--- src/rtl/core_cache_resp.sv ---
// rtl/core_cache_resp.sv - direct-mapped write-through byte cache responder for the core/cache bus
`ifndef ADDR_BUS_WIDTH
`define ADDR_BUS_WIDTH 16
`endif

module core_cache_resp #(
    parameter int ADDR_W = `ADDR_BUS_WIDTH,
    parameter int IDX_W  = 4
) (
    input  logic              clk,
    input  logic              rst_n,
    input  logic [ADDR_W-1:0] haddr,
    input  logic              hwrite,
    input  logic [7:0]        hwdata,
    input  logic              hreq,
    output logic              hgrant,
    output logic              hready,
    output logic [7:0]        hrdata,
    output logic              mem_req,
    output logic              mem_we,
    output logic [ADDR_W-1:0] mem_addr,
    output logic [7:0]        mem_wdata,
    input  logic [7:0]        mem_rdata,
    input  logic              mem_ack
);

    localparam int TAG_W = ADDR_W - IDX_W;
    localparam int LINES = 1 << IDX_W;

    typedef enum logic [2:0] {
        IDLE,
        LOOKUP,
        MEM_RD,
        MEM_WR,
        RESP
    } state_t;

    state_t            state;
    logic [ADDR_W-1:0] req_addr;
    logic              req_write;
    logic [7:0]        req_wdata;
    logic              req_hit;
    logic [LINES-1:0]  valid;

    logic [TAG_W-1:0]  tag_mem  [LINES];
    logic [7:0]        data_mem [LINES];

    logic [IDX_W-1:0]  idx;
    logic [TAG_W-1:0]  req_tag;
    logic              lookup_hit;
    logic              ack_seen;

    assign idx        = req_addr[IDX_W-1:0];
    assign req_tag    = req_addr[ADDR_W-1:IDX_W];
    assign lookup_hit = valid[idx] && (tag_mem[idx] == req_tag);
    // An ack only counts while our request is outstanding.
    assign ack_seen   = mem_req && mem_ack;

    // Tag/data arrays carry no reset; valid bits gate their use.
    always_ff @(posedge clk) begin
        if (state == MEM_RD && ack_seen) begin
            data_mem[idx] <= mem_rdata;
            tag_mem[idx]  <= req_tag;
        end else if (state == MEM_WR && ack_seen && req_hit) begin
            data_mem[idx] <= req_wdata;
        end
    end

    always_ff @(posedge clk or negedge rst_n) begin
        if (!rst_n) begin
            state     <= IDLE;
            hgrant    <= 1'b0;
            hready    <= 1'b0;
            hrdata    <= 8'h00;
            mem_req   <= 1'b0;
            mem_we    <= 1'b0;
            mem_addr  <= '0;
            mem_wdata <= 8'h00;
            req_addr  <= '0;
            req_write <= 1'b0;
            req_wdata <= 8'h00;
            req_hit   <= 1'b0;
            valid     <= '0;
        end else begin
            hgrant <= 1'b0;
            hready <= 1'b0;
            case (state)
                IDLE: begin
                    if (hreq) begin
                        req_addr  <= haddr;
                        req_write <= hwrite;
                        req_wdata <= hwdata;
                        hgrant    <= 1'b1;
                        state     <= LOOKUP;
                    end
                end
                LOOKUP: begin
                    req_hit  <= lookup_hit;
                    mem_addr <= req_addr;
                    if (req_write) begin
                        mem_req   <= 1'b1;
                        mem_we    <= 1'b1;
                        mem_wdata <= req_wdata;
                        state     <= MEM_WR;
                    end else if (lookup_hit) begin
                        hrdata <= data_mem[idx];
                        hready <= 1'b1;
                        state  <= RESP;
                    end else begin
                        mem_req <= 1'b1;
                        mem_we  <= 1'b0;
                        state   <= MEM_RD;
                    end
                end
                MEM_RD: begin
                    if (ack_seen) begin
                        mem_req    <= 1'b0;
                        valid[idx] <= 1'b1;
                        hrdata     <= mem_rdata;
                        hready     <= 1'b1;
                        state      <= RESP;
                    end
                end
                MEM_WR: begin
                    if (ack_seen) begin
                        mem_req <= 1'b0;
                        mem_we  <= 1'b0;
                        hready  <= 1'b1;
                        state   <= RESP;
                    end
                end
                RESP: begin
                    state <= IDLE;
                end
                default: begin
                    state <= IDLE;
                end
            endcase
        end
    end

endmodule

--- config.mk ---
export PLATFORM = asap7
export DESIGN_NAME = core_cache_resp
export DESIGN_NICKNAME = d
export VERILOG_FILES = /design/src/rtl/core_cache_resp.sv
export SDC_FILE = /design/constraint.sdc
export NUM_CORES = 1
export LEC_CHECK = 0
export ABC_AREA = 1
export CORE_MARGIN = 1
export CORE_UTILIZATION = 50
export CORNER = BC
export CTS_CLUSTER_SIZE = 28
export DETAILED_ROUTE_END_ITERATION = 10
export DONT_BUFFER_PORTS = 1
export PLACE_DENSITY = 0.68
export SETUP_SLACK_MARGIN = 2.0
export SLEW_MARGIN = 20
export SYNTH_ARGS = -nofsm -noshare
export SYNTH_HDL_FRONTEND = slang
export SYNTH_SLANG_ARGS = --single-unit
export TNS_END_PERCENT = 5
--- constraint.sdc ---
# times in ps, capacitances in fF
create_clock -name clk -period 330 [get_ports clk]
set_input_delay 66 -clock clk [delete_from_list [all_inputs] [get_ports clk]]
set_output_delay 66 -clock clk [all_outputs]
set_load 2 [all_outputs]
# Word level (Yosys, flattened, before mapping)
# Memory sizes are Yosys's and may differ from the RTL's.
# Cells that the tools add are included.
# totals
input_bits,37
ff_bits,81
ram_bits,320
elab_cells,80
mem_count,2
# op_classes
eq_ne,11
muxes,32
reduce_logical,18
bitwise,2
n_lt_le_gt_ge,2
# mem_list
name,words,width,rd,rd_ports_with_merged_regs,write_ports,line,text
tag_mem,16,12,1,0,1,45,logic [TAG_W-1:0] tag_mem [LINES];
data_mem,16,8,1,0,1,46,logic [7:0] data_mem [LINES];
# ops
op,n
$mux 8,4
$mux 1,17
$or 16x16->16,1
$pmux 8 s2,1
$eq 12x12->1,1
$mux 3,4
$ne 2x2->1 const B,5
$pmux 3 s3,1
$reduce_and 2->1,4
$eq 3x2->1 const B,2
$logic_and 1x1->1,6
$pmux 1 s2,3
$reduce_and 3->1,2
$reduce_bool 2->1,3
$lt 4x5->1 const B,1
$bmux 1 s4,1
$demux 1 s4,1
$ge 4x1->1 const B,1
$reduce_and 4->1,1
$eq 3x1->1 const B,1
$logic_not 3->1,1
$ne 3x3->1 const B,1
$ne 2x1->1 const B,1
$reduce_or 2->1,1
$or 1x1->1,1

# Logic depth before layout (Yosys ltp)
# Gate-level depths: netlist (run 1).
# depth
depth_word,7
ltp_mapped,17
depth_no_buf,14

# Worst setup path before layout (run 1)
# No wires, ideal clock.
# synth_path
path_type,input-to-reg
from,input mem_ack
to,memory data_mem[2][5]
setup_slack_ps,52.1
arrival_ps,270.1
n_path_buf,4
path_stages,13
required_ps,322.2
path_cell_list,INVx1 NOR2x1 AND3x1 INVx1 OR2x2 BUFx2 NAND2x2 BUFx6f AND3x1 BUFx3 BUFx3 NOR2x1 AO21x1
# synth_via
elab_chain_len,7
elab_cells_between_ends,11
classes_between,mux (6); bitwise (1); reduce/logical (4)
# synth_rtl
element,line,text
"start, declared",24,input logic mem_ack
$logic_and 1x1->1 *,57,assign ack_seen = mem_req && mem_ack;
$logic_and 1x1->1 (2 in a row),64,end else if (state == MEM_WR && ack_seen && req_hit) begin
$mux 1,64,
$mux 1,61,if (state == MEM_RD && ack_seen) begin
$mux 1 (implied by the code),65,data_mem[idx] <= req_wdata;
$mux 8 (no line) / $or 1x1->1 (equally long branches),-,
"end, declared",46,
# Every way passes the cells marked *; elsewhere a longest branch is shown, timed or not.

# Worst setup path after layout (run 1)
# layout_path
from,register req_addr[0]
to,register hrdata[5]
# layout_via
elab_chain_len,5
elab_cells_between_ends,11
classes_between,eq/ne (2); mux (5); reduce/logical (2); memory (2)
# layout_rtl
element,line,text
"start, declared",39,logic [ADDR_W-1:0] req_addr;
"start signal, assigned",90,req_addr <= haddr;
$mem_v2 16x12 / $bmux 1 s4 (equally long branches),-,
$eq 12x12->1 / $mux 1 (equally long branches),55,assign lookup_hit = valid[idx] && (tag_mem[idx] == req_tag);
$logic_and 1x1->1,55,
$ne 2x2->1 (no line),-,
$reduce_and 4->1 (no line),-,
"end signal, assigned",106,hrdata <= data_mem[idx];
"end signal, assigned",119,hrdata <= mem_rdata;
"end, declared",18,"output logic [7:0] hrdata,"
# Parallel ways exist; a longest one is shown, timed or not. The select of a mux whose other input is x is not followed.
# A chain may end at the register's enable or synchronous reset.

==> results of run 1 <==
[logic make-up after synthesis]
family,count (synthesis),synth area share [%]
and+or+nand+nor,774,24.1
other,1,0.0147
AOI/OAI and AO/OA,691,25.0
buffers and inverters,412,8.77
DFF,401,41.7
xor gates and xnor gates,9,0.485
[power groups by stage]
stage	Combinational (mW)	Sequential (mW)	Clock [mW]
floorplan	4.35	3.63	0
global placement	4.71	3.72	0
detailed placement	4.74	3.72	0
CTS	4.77	3.66	1.43
global route	5.11	3.69	1.48
finish	4.88	3.65	1.42
[metrics by stage]
step | cells | util (%) | power, mW
finish | 2539 | 53.0 | 9.95
floorplan | 2368 | - | 7.97
CTS | 2512 | 52.4 | 9.86
global placement | 2457 | 50.6 | 8.42
global route | 2539 | 53.0 | 10.3
detailed placement | 2457 | 50.6 | 8.46
[state kept, by name (all words and copies together) (netlist names)]
name       count
tag_mem      192
data_mem     128
mem_addr      16
req_addr      16
valid         16
hrdata         8
mem_wdata      8
req_wdata      8
state          3
hgrant         1
hready         1
mem_req        1
mem_we         1
req_hit        1
req_write      1
[repair_timing]
action | CTS | global route
hold endpoints to repair | 94 | 6
setup buffers | 0 | 19
setup endpoints to repair | 0 | 8
hold buffers | 15 | 6
[worst paths after layout]
check,start,end,slack (ps),depth (start not counted)
max,req_addr[0]$_DFFE_PN0P_,hrdata[5]$_DFFE_PN0P_,13,16
min,haddr[2],req_addr[2]$_DFFE_PN0P_,5,2
max reg2reg,req_addr[0]$_DFFE_PN0P_,hrdata[5]$_DFFE_PN0P_,13,16
min reg2reg,valid[11]$_DFFE_PN0P_,valid[11]$_DFFE_PN0P_,38,1
max in group asynchronous,rst_n,valid[4]$_DFFE_PN0P_,255,2
min in group asynchronous,rst_n,mem_wdata[6]$_DFFE_PN0P_,8,2
[placed cells by master, fill, tap and decap left out, types with 3 or more instances in the layout]
cell type,instances
NAND2x2_ASAP7_75t_R,7
INVx2_ASAP7_75t_R,4
NOR2x1_ASAP7_75t_R,403
DFFASRHQNx1_ASAP7_75t_R,81
BUFx16f_ASAP7_75t_R,20
INVx1_ASAP7_75t_R,232
BUFx4f_ASAP7_75t_R,4
TIEHIx1_ASAP7_75t_R,81
NAND2x1_ASAP7_75t_R,248
OAI22x1_ASAP7_75t_R,45
XOR2x2_ASAP7_75t_R,9
BUFx12_ASAP7_75t_R,3
DFFHQNx1_ASAP7_75t_R,320
OAI21x1_ASAP7_75t_R,123
AO22x1_ASAP7_75t_R,10
INVx5_ASAP7_75t_R,3
AOI22x1_ASAP7_75t_R,17
AO221x1_ASAP7_75t_R,30
AND2x2_ASAP7_75t_R,11
AO21x1_ASAP7_75t_R,241
OA21x2_ASAP7_75t_R,143
BUFx6f_ASAP7_75t_R,19
OR4x1_ASAP7_75t_R,9
BUFx3_ASAP7_75t_R,78
BUFx2_ASAP7_75t_R,22
NOR2x2_ASAP7_75t_R,10
AOI21x1_ASAP7_75t_R,79
AND3x1_ASAP7_75t_R,44
INVx3_ASAP7_75t_R,5
NOR3x1_ASAP7_75t_R,12
BUFx8_ASAP7_75t_R,4
NAND3x1_ASAP7_75t_R,23
[final cells by class]
type	count	area (um2)	area share, %
inverter	240	10.7	3.41
timing repair buffer	122	12.2	3.88
tap	180	5.25	1.67
sequential	401	124	39.6
clock inverter	7	0.846	0.270
multi-input combinational	1475	148	47.3
clock buffer	33	8.69	2.77
tie	81	3.54	1.13
[critical path, stage by stage, from the launching register on]
cell and delay, ps:
DFFASRHQNx1_ASAP7_75t_R 62, BUFx6f_ASAP7_75t_R 25, BUFx6f_ASAP7_75t_R 14, NOR2x2_ASAP7_75t_R 16, BUFx6f_ASAP7_75t_R 19, NAND2x1_ASAP7_75t_R 8
OAI21x1_ASAP7_75t_R 7, OAI21x1_ASAP7_75t_R 8, NAND2x1_ASAP7_75t_R 16, OAI21x1_ASAP7_75t_R 13, NAND2x1_ASAP7_75t_R 16, NOR2x1_ASAP7_75t_R 10
NAND2x1_ASAP7_75t_R 11, NOR2x1_ASAP7_75t_R 13, NAND3x2_ASAP7_75t_R 30, NAND3x1_ASAP7_75t_R 12, NAND2x1_ASAP7_75t_R 10
[per-layer routing]
metal  share of wire [%]  GRT usage (%)  wire (um)
M5                   1.8           1.20        111
M6                     0              0          0
M7                 0.016              0          1
M2                    39           24.8       2390
M4                   7.1           1.38        431
M3                    52           22.4       3120
==> results summary, run 1 <==
Summed over all cells, the static leakage comes to 179 nW. The number of filler instances in the final layout is between 2000 and 3000. Headroom to the max-slew limit came out at 42.5%. Counting distinct cell types in the post-synthesis netlist gives 38. For this run, the post-layout net count is 2380. The synthesized area per cell came out at 0.130 um2. TritonCTS built the clock tree. Setup violations remaining at the end of the flow were counted as 0. The global placement routability congestion is about 0.57.

The remaining antenna violation count is 0. In this run the clock root is driven by a BUFx8_ASAP7_75t_R. The least setup slack across all paths after layout is 13.0 ps. The worst hold path belongs to the class primary input to flop. The data required time at the worst endpoint came out at approximately 380 ps. The arrival time reported for the critical path endpoint came out at 370 ps.

The later pin in the worst-skew pair is clocked with a latency of 71 ps. The number of standard cells after synthesis came out at 2288. In this run, synthesis produced a sequential element count of 401. The CTS clock-pin slew for the worst setup and hold paths came out at 14 ps. The most common flop cell mapped by yosys is DFFHQNx1_ASAP7_75t_R.

The share of Yosys cell area claimed by the top area cell type is 31.3%. The post-layout minimum cycle time is 317 ps. The total area inside the core boundary comes to 592 um2. The cell area after technology mapping is 298 um2. Prior to clock tree synthesis, the placed netlist has a worst setup slack of approximately 16 ps. The layout overhead on the synthesized area came out at 5.30%. The number of global-route vias before repair is 17406.

The floorplan die width came out at 26.4 um. Combinational logic burns around half of the power. By area the synthesized netlist is led by DFFHQNx1_ASAP7_75t_R (31%), NOR2x1_ASAP7_75t_R (12%), DFFASRHQNx1_ASAP7_75t_R (10%), NAND2x1_ASAP7_75t_R (7.3%), AO21x1_ASAP7_75t_R (7.1%).

The total of buffers placed on input and output ports came out at 0. The remaining global-route overflow came out at 0. In this run, CTS created clock tree buffers numbering 22. The setup path with the least slack is of type flop to flop. The warning count from the yosys run came out at 1. The count of unresolved DRC violations after routing came out at 0. The clock network accounts for 14.3% of the total power. In the synthesized netlist, the cells that appear most often are NOR2x1_ASAP7_75t_R (411), DFFHQNx1_ASAP7_75t_R (320), NAND2x1_ASAP7_75t_R (248).

The final worst hold slack is 4.78 ps. The fraction of layout instances using a drive strength above 1 is 15.2%. The share of async-settable or async-resettable flops after synthesis came out at approximately 20%. The slew of the pin with the lowest slew margin is approximately 180 ps. The first routing iteration left 419 violations.

The HPWL after detailed placement is ~4.1 mm. The first global-routing pass estimated 9.38 mm of wire. The via count is 19075. The overall die height came out at 26.4 um.

The number of hold violations in the final report came out at 0. The biggest area contributor in the post-synthesis netlist is DFFHQNx1_ASAP7_75t_R. Setup repair after global routing could not meet its margin everywhere. The placed standard-cell area is 300 um2. The die outline area is 697 um2. The proportion of synthesized chip area in sequential cells came out at 41.7%. The maximum clock frequency is 3.15 GHz. The reported max-cap violation count came out at 0. The fraction of power consumed by sequential logic is 36.7%. The internal power is roughly 5.9 mW. The detailed-route wire length is 6.06 mm. 73 I/O pins were placed.

After floorplanning, the core was divided into 90 placement rows. The level count of the clock H-tree came out at 1. The post-route cell area came out at 314 um2. The summed negative setup slack over all endpoints is 0 ps.

The net switching power of the design is 4.04 mW. The number of optimization iterations in the first detailed-route pass is 4. The peak fanout along the critical path is 8. The TritonCTS sink count came out at 401. The power density over the cells is between 30000 and 40000 mW/mm2. The run finished with clean final reports.

Once the floorplan was initialized, standard cells occupied 50.3% of the core. After detailed routing, the average wire length per cell comes to 2.39 um. The worst-case IR drop observed on VDD is roughly 0.0079 V. The maximum clock skew at final layout is 7.83 ps. The most used standard cell by instance count after synthesis is NOR2x1_ASAP7_75t_R.

The fraction of the cycle the final worst path needs is 96.1%. The count of antenna diodes in the layout came out at 0. Dividing the detail-routed via count by the number of cells gives 7.51. The net switching share of the total power is between 40 and 50%. STA classifies the critical path endpoint as a flop. The number of buffers on the longest clock path is 3. STA classifies the critical path startpoint as a flop.

Global routing consumed, over all layers together, 10.3% of the routing resources. The number of pins exceeding their max-slew limit in the final report is 0. The pin count of the biggest net entering global routing is between 80 and 90.
No activity file was read; power rests on OpenSTA's default activity.
==> run 2, diff against run 1 <==
--- a/config.mk
+++ b/config.mk
@@ -6,13 +6,13 @@
 export NUM_CORES = 1
 export LEC_CHECK = 0
 export ABC_AREA = 1
+export BUFFER_PORTS_ARGS = -buffer_cell BUFx2_ASAP7_75t_R
 export CORE_MARGIN = 1
 export CORE_UTILIZATION = 50
 export CORNER = BC
 export CTS_CLUSTER_SIZE = 28
 export DETAILED_ROUTE_END_ITERATION = 10
-export DONT_BUFFER_PORTS = 1
-export PLACE_DENSITY = 0.68
+export PLACE_DENSITY = 0.69
 export SETUP_SLACK_MARGIN = 2.0
 export SLEW_MARGIN = 20
 export SYNTH_ARGS = -nofsm -noshare
==> run 2 against run 1 <==
Effect of this change:
- routed wire length is 0.92% lower
- hold slack gained 3.6 ps
- die area unchanged
- design area rose by 0.73%
- critical path type unchanged
- critical endpoint is now hrdata[4]$_DFFE_PN0P_
- largest cell class unchanged
- largest power group unchanged
==> results summary, run 2 (synthesized netlist as in run 1, its figures left out) <==
The flow ran to the end, and the final reports show no timing, DRC or antenna violations. The count of antenna diodes in the layout came out at 0 (unchanged). The number of buffers on the longest clock path came to 3 (unchanged). The worst slew margin relative to its limit is 55.5% (+13 points). The TritonCTS sink count was 401 (unchanged). The number of pins exceeding their max-slew limit in the final report came out at 0 (unchanged).

The most common cell type on the critical path is NOR2x1_ASAP7_75t_R. Setup repair after global routing could not meet its margin everywhere. Leaving out fill and tap cells, the most frequent cells in the layout are NOR2x1_ASAP7_75t_R (411), DFFHQNx1_ASAP7_75t_R (320), NAND2x1_ASAP7_75t_R (248). The peak supply drop was 0.00868 V (+10%). The cell depth of the worst min-delay path came out at 2 (unchanged). The beginning of the worst register-to-register path is req_addr[0]$_DFFE_PN0P_. The number of standard-cell rows in the floorplan is 90 (unchanged).

The level count of the clock H-tree is 1 (unchanged). The signal on the critical path passes through BUFx3 -> BUFx6f -> NOR2x1 -> OAI21x1 -> AOI21x1 -> NOR2x1 -> NAND2x1 -> XOR2x2 -> NOR2x1 -> NAND2x1 -> NOR2x1 -> NAND3x2 -> NAND3x1 -> NAND2x1. The placeable core region was 592 um2 (unchanged). The cell family contributing the most delay on the critical path is simple AND/OR/NAND/NOR gates. The fraction of the cycle the final worst path needs is 98.5% (+2.4 points).

The post-layout minimum cycle time is 325 ps (+7.98 ps). The peak fanout along the critical path was 19 (+11). The maximum clock frequency was 3.08 GHz (-2.5%).

The effective utilization at floorplan is 50.3% (unchanged). The number of CTS-inserted buffers came to 22 (unchanged). The worst hold path begins at hwdata[7]. The total of buffers placed on input and output ports came out at 72 (+72). In the final layout, the registers with the most flip-flops are tag_mem x192, data_mem x128. The number of global-route vias before repair is 17495 (+0.51%). The number of filler instances in the final layout is 2960 (+1.7%). The number of flip-flops in the largest register is 192 (unchanged). The worst hold path belongs to the class primary input to flop. The clock insertion delay at the later pin of the skew report was 73 ps (+3 ps). The summed negative setup slack over all endpoints is 0 ps (unchanged). The data required time at the worst endpoint came out at 383 ps (about the same). The number of failing setup endpoints in the final timing report was 0 (unchanged). The detailed-route wire length came out at 6.01 mm (-0.92%). The sort of element at the end of the critical path is a flop. The wire length of the first global-routing pass is 9.34 mm (-0.43%).

The per-cell routed wire length is 2.32 um (-2.8%). The CTS clock-pin slew for the worst setup and hold paths came out at 15 ps (about the same). The setup slack of the worst register-to-register path was 5 ps (-8 ps). The number of hold violations in the final report is 0 (unchanged).

The path with the worst hold slack has its endpoint at req_wdata[7]$_DFFE_PN0P_. The delay of the slowest critical-path stage came out at 58 ps (-4 ps). The endpoint of the lowest-slack register-to-register path is hrdata[4]$_DFFE_PN0P_.

The detailed-route vias per instance is 7.49 (-0.36%). The worst reg2reg path depth is 14 (-2). The layout overhead on the synthesized area is 6.07%. The HPWL after detailed placement came out at 4.17 mm (+1.5%). The remaining global-route overflow came out at 0 (unchanged). The maximum clock skew at final layout is 8.75 ps (+0.920 ps). The via count came to 19373 (+1.6%). The fraction of layout instances using a drive strength above 1 came to 16.6% (+1.4 points). The arrival time reported for the critical path endpoint is 378 ps (+8 ps). The number of primary I/O pins was 73 (unchanged). The global placement routability congestion is 0.579 (+1.8%). STA classifies the critical path startpoint as a flop. The remaining antenna violation count came out at 0 (unchanged). The die outline area is 697 um2 (unchanged).

The number of optimization iterations in the first detailed-route pass is 4 (unchanged). The slew of the pin with the lowest slew margin came out at 142 ps (-41.5 ps). The overall die height came to 26.4 um (unchanged). The root buffer cell is BUFx8_ASAP7_75t_R.

The post-route cell area is 316 um2 (+0.73%). The worst-case setup slack after placement is 15.0 ps (-0.790 ps). The leakage dissipation is 180 nW (+0.56%).

The number of nets in the layout came out at 2429 (+2.1%). The power density over the cells is 31400 mW/mm2 (-0.96%). The floorplan die width was 26.4 um (unchanged). The reported max-cap violation count came out at 0 (unchanged). The final standard cell utilization of the core is 53.4% (+0.38 points).

The leading cell type in the layout, fill and taps excluded is NOR2x1_ASAP7_75t_R. The placed standard-cell area is 305 um2 (+1.9%). The worst path buffer plus inverter count was 2 (-1). The pin count of the biggest net entering global routing came out at 60 (-27%).

TritonCTS built the clock tree. The slowest stage of the critical path belongs to the cell DFFASRHQNx1_ASAP7_75t_R. The overall global routing resource usage came out at 10.2% (-0.095 points). The count of unresolved DRC violations after routing came out at 0 (unchanged).

The DRC violation total after the first TritonRoute iteration came out at 329 (-21%). The least setup slack across all paths after layout came out at 5.03 ps (-7.98 ps). By startpoint and endpoint, the worst setup path is classified as flop to flop. tag_mem holds more flip-flops than any other register.
run 2: area by class of cell:
cell class,instances,area [um2],area share (%)
multi-input cells,1475,148,46.8
flip-flops and latches,401,124,39.3
repair buffers,171,15.1,4.79
inverters,240,10.7,3.39
clock buffers,31,8.53,2.70
well taps,180,5.25,1.66
tie cells,81,3.54,1.12
clock inverters,9,0.787,0.249
run 2: stage by stage:
step / instances / hold WS, ps / power (mW)
final: 2588 / 8.40 / 9.93
after global routing: 2588 / 2.01 / 10.2
after CTS: 2575 / 1.90 / 9.90
after detailed placement: 2535 / 37.1 / 8.52
after global placement: 2535 / 37.2 / 8.49
after floorplan: 2368 / 35.6 / 7.97
run 2: how the worst max path moves through the flow:
stage,startpoint,to,slack (ps),cells past startpoint
after floorplan,mem_ack,data_mem[2][5]$_DFFE_PP_,52,13
after global placement,req_addr[0]$_DFFE_PN0P_,hrdata[3]$_DFFE_PN0P_,17,15
after detailed placement,req_addr[0]$_DFFE_PN0P_,hrdata[1]$_DFFE_PN0P_,15,15
after CTS,req_addr[0]$_DFFE_PN0P_,hrdata[7]$_DFFE_PN0P_,10,15
after global routing,req_addr[0]$_DFFE_PN0P_,hrdata[5]$_DFFE_PN0P_,1,14
final,req_addr[0]$_DFFE_PN0P_,hrdata[4]$_DFFE_PN0P_,5,14
run 2: layer usage:
layer,GRT usage [%],vias to the layer above,routed length (um),part of all wire (%)
M1,-,7520,-,-
M2,24.3,10870,2360,39
M3,22.4,876,3120,52
M4,1.36,107,411,6.8
M5,1.21,0,117,1.9
M6,0,0,0,0
M7,0,-,0,0
run 2: report_power, final:
group	switching (mW)	leakage (nW)	internal, mW
clock	0.669	9.07	0.746
combinational	2.77	116	2.08
sequential	0.591	54.3	3.07
run 2: repair_timing:
item / 4_1_cts / 5_1_grt
resized for setup: 0 / 3
endpoints found under the hold margin: 0 / 2
hold buffers: 0 / 1
setup buffers: 0 / 11
setup endpoints to repair: 0 / 10
run 2: worst reg2reg max path: stages, from the launching register on:
cell and delay, ps:
DFFASRHQNx1_ASAP7_75t_R 58, BUFx3_ASAP7_75t_R 28, BUFx6f_ASAP7_75t_R 23, NOR2x1_ASAP7_75t_R 27, OAI21x1_ASAP7_75t_R 8, AOI21x1_ASAP7_75t_R 12, NOR2x1_ASAP7_75t_R 13, NAND2x1_ASAP7_75t_R 13
XOR2x2_ASAP7_75t_R 27, NOR2x1_ASAP7_75t_R 13, NAND2x1_ASAP7_75t_R 14, NOR2x1_ASAP7_75t_R 14, NAND3x2_ASAP7_75t_R 27, NAND3x1_ASAP7_75t_R 19, NAND2x1_ASAP7_75t_R 10
==> run 3, diff against run 2 <==
--- a/config.mk
+++ b/config.mk
@@ -6,7 +6,7 @@
 export NUM_CORES = 1
 export LEC_CHECK = 0
 export ABC_AREA = 1
-export BUFFER_PORTS_ARGS = -buffer_cell BUFx2_ASAP7_75t_R
+export BUFFER_PORTS_ARGS = -buffer_cell BUFx3_ASAP7_75t_R
 export CORE_MARGIN = 1
 export CORE_UTILIZATION = 50
 export CORNER = BC
==> constraint.sdc (replaced) <==
# times in ps, capacitances in fF
create_clock -name clk -period 330 [get_ports clk]
set_input_delay 66 -clock clk [delete_from_list [all_inputs] [get_ports clk]]
set_output_delay 66 -clock clk [all_outputs]
set_load 10 [all_outputs]
==> run 3 against run 2 <==
Effect of this change:
- sequential power barely moved
- routed wire length rose by 2.7%
- clock skew down 0.48 ps
- setup slack improved by 1.2 ps
- register-to-register slack barely moved
- combinational power up 6.6%
- flip-flop and latch count is the same
- critical path depth decreased by 1
- utilization up 0.19 points
- global-route usage grew 0.30 points
- power is 2.4% higher
- critical path type unchanged
- critical endpoint is now hrdata[5]$_DFFE_PN0P_
- largest power group unchanged
==> results summary, run 3 (synthesized netlist as in run 1, its figures left out) <==
Setup repair after global routing left no endpoint under its margin. The pin count of the biggest net entering global routing is 67 (+12%). The worst setup path is launched from a flop. The placeable core region is 592 um2 (unchanged).

The fraction of power consumed by sequential logic came to 36.0% (-0.9 points). The power density over the cells is 32100 mW/mm2 (+2.1%). The floorplan die width came to 26.4 um (unchanged). The number of buffers on the longest clock path is 3 (unchanged). The detailed-route vias per instance is 7.46 (-0.32%). The least setup slack across all paths after layout came to 6.20 ps (+1.17 ps). The number of primary I/O pins is 73 (unchanged). The final worst hold slack is 7.53 ps (-0.870 ps). The number of failing setup endpoints in the final timing report was 0 (unchanged). The post-layout minimum cycle time is 324 ps (-1.17 ps). Leaving out fill and tap cells, the most frequent cells in the layout are NOR2x1_ASAP7_75t_R (407), DFFHQNx1_ASAP7_75t_R (320), NAND2x1_ASAP7_75t_R (248).

The tree is rooted in a BUFx8_ASAP7_75t_R. The number of optimization iterations in the first detailed-route pass is 4 (unchanged). The peak supply drop came out at 0.00843 V (-2.9%). The overall global routing resource usage is 10.5% (+0.30 points).

The final cell count without fillers came out at 2586 (-0.077%). The path class of the tightest hold or removal check is primary input to flop. The worst-case setup slack after placement was 14.1 ps (-0.917 ps). Relative to the synthesized area, the layout overhead comes to 6.45%. The arrival time reported for the critical path endpoint came out at 378 ps (about the same). The HPWL after detailed placement came out at 4.24 mm (+1.6%). The number of standard-cell rows in the floorplan is 90 (unchanged).

The number of pins exceeding their max-slew limit in the final report came out at 0 (unchanged). The net switching share of the total power is 41.8% (+1.2 points). The net switching power of the design came out at 4.25 mW (+5.4%). The number of hold violations in the final report is 0 (unchanged).

The slew of the pin with the lowest slew margin is 255 ps (+112 ps). The sort of element at the end of the critical path is a flop. The data required time at the worst endpoint came out at 384 ps (about the same). In the final layout, the registers with the most flip-flops are tag_mem x192, data_mem x128. The maximum clock frequency is 3.09 GHz (+0.36%). More flip-flops sit in one register than any other, and that register is tag_mem. The remaining global-route overflow is 0 (unchanged). The count of unresolved DRC violations after routing came to 0 (unchanged). The total of buffers placed on input and output ports came to 72 (unchanged). The number of flip-flops in the largest register is 192 (unchanged).

The flow ran to the end, and the final reports show no timing, DRC or antenna violations. The peak fanout along the critical path came out at 8 (-11). The number of global-route vias before repair is 17752 (+1.5%). The number of CTS-inserted buffers came to 21 (-4.5%). The maximum clock skew at final layout came to 8.27 ps (-0.476 ps). The clock network power share is 13.1% (-1.2 points). The leakage dissipation is 182 nW (+1.3%). The per-cell routed wire length came out at 2.38 um (+2.7%). The fraction of the cycle the final worst path needs came out at 98.1% (-0.35 points).

The clock insertion delay at the later pin of the skew report came out at 71 ps (-3 ps). The remaining antenna violation count came out at 0 (unchanged). The detailed-route wire length is 6.17 mm (+2.7%). The post-layout total power is 10.2 mW (+2.4%). The DRC violation total after the first TritonRoute iteration came out at 389 (+18%).

The worst slew margin relative to its limit is 20.4% (-35 points). The via count was 19296 (-0.40%). The leading cell type in the layout, fill and taps excluded is NOR2x1_ASAP7_75t_R. The combinational share of power came to 50.8% (+2.0 points).

The length of routed wiring on M2 came out at 2.37 mm (+0.42%). The cell count after placement came out at 2536 (+0.039%). The level count of the clock H-tree is 1 (unchanged). The summed negative setup slack over all endpoints is 0 ps (unchanged).

The fraction of layout instances using a drive strength above 1 came out at 16.6% (+0.055 points). The overall die height is 26.4 um (unchanged). The count of antenna diodes in the layout is 0 (unchanged).

The length of routed M3 wiring came out at 3.26 mm (+4.7%). The setup slack of the worst register-to-register path is 6 ps (about the same). The internal power came out at 5.92 mW (+0.41%). The number of nets in the layout was 2429 (unchanged). The reported max-cap violation count was 0 (unchanged).

The global placement routability congestion came out at 0.583 (+0.69%). The effective utilization at floorplan came to 50.3% (unchanged). The critical setup path kind is flop to flop.

The length of routed M4 wiring is 418 um (+1.7%). The CTS clock-pin slew for the worst setup and hold paths was 17 ps (+2 ps). The wire length of the first global-routing pass is 9.58 mm (+2.6%). The TritonCTS sink count came out at 401 (unchanged). The die outline area is 697 um2 (unchanged). TritonCTS built the clock tree.
[run 3: cell types whose count changed in the layout (fill, tap and decap cells not counted), sizes merged]
cell	before	now
INV	249	248
NOR3	14	13
[run 3: critical path: stages (launching register included)]
cell,delay (ps)
DFFASRHQNx1_ASAP7_75t_R,68
INVx3_ASAP7_75t_R,19
NAND2x2_ASAP7_75t_R,17
BUFx6f_ASAP7_75t_R,26
AOI21x1_ASAP7_75t_R,13
NOR2x1_ASAP7_75t_R,11
NAND2x1_ASAP7_75t_R,16
XOR2x2_ASAP7_75t_R,27
NOR2x1_ASAP7_75t_R,12
NAND2x1_ASAP7_75t_R,14
NOR2x1_ASAP7_75t_R,15
NAND3x2_ASAP7_75t_R,32
NAND3x1_ASAP7_75t_R,12
NAND2x1_ASAP7_75t_R,10
[run 3: final timing paths]
path                                             to  cells after the start                    start
max in group asynchronous  req_wdata[6]$_DFFE_PN0P_                      3                    rst_n
min in group asynchronous  mem_wdata[3]$_DFFE_PN0P_                      2                    rst_n
hold / removal             req_wdata[7]$_DFFE_PN0P_                      2                hwdata[7]
setup / recovery              hrdata[5]$_DFFE_PN0P_                     13  req_addr[3]$_DFFE_PN0P_
setup reg to reg              hrdata[5]$_DFFE_PN0P_                     13  req_addr[3]$_DFFE_PN0P_
hold reg to reg                valid[0]$_DFFE_PN0P_                      1     valid[0]$_DFFE_PN0P_
[run 3: area by class of cell]
class,count,area [um2]
inverter,240,10.7
tie,81,3.54
tap,180,5.25
clock inverter,7,0.554
fill,2937,275
sequential,401,124
timing repair inverter,1,0.0583
timing repair buffer,172,17.1
multi-input combinational,1474,148
clock buffer,30,7.96
[run 3: layer usage]
layer	track usage (%)	part of all wire [%]
M2	24.7	38
M3	23.4	53
M4	1.31	6.8
M5	1.31	1.9
M6	0	0
M7	0	0
[run 3: power groups by stage]
stage | clock [mW] | combinational, mW | sequential [mW]
after detailed placement | 0 | 5.07 | 3.73
final | 1.33 | 5.17 | 3.66
after floorplan | 0 | 4.54 | 3.63
after CTS | 1.34 | 5.09 | 3.67
after global routing | 1.39 | 5.38 | 3.70
after global placement | 0 | 5.04 | 3.72
[run 3: repair_timing]
item,4_1_cts,5_1_grt
setup buffers,0,10
resized for setup,0,10
endpoints found under the setup margin,0,8
hold endpoints to repair,0,1
hold buffers,0,1
[run 3: per-stage QoR]
| step | utilization (%) | instance area, um2 |
|---|---|---|
| global placement | 51.8 | 307 |
| detailed placement | 51.8 | 307 |
| floorplan | - | 301 |
| finish | 53.6 | 317 |
| global route | 53.6 | 317 |
| CTS | 53.3 | 315 |
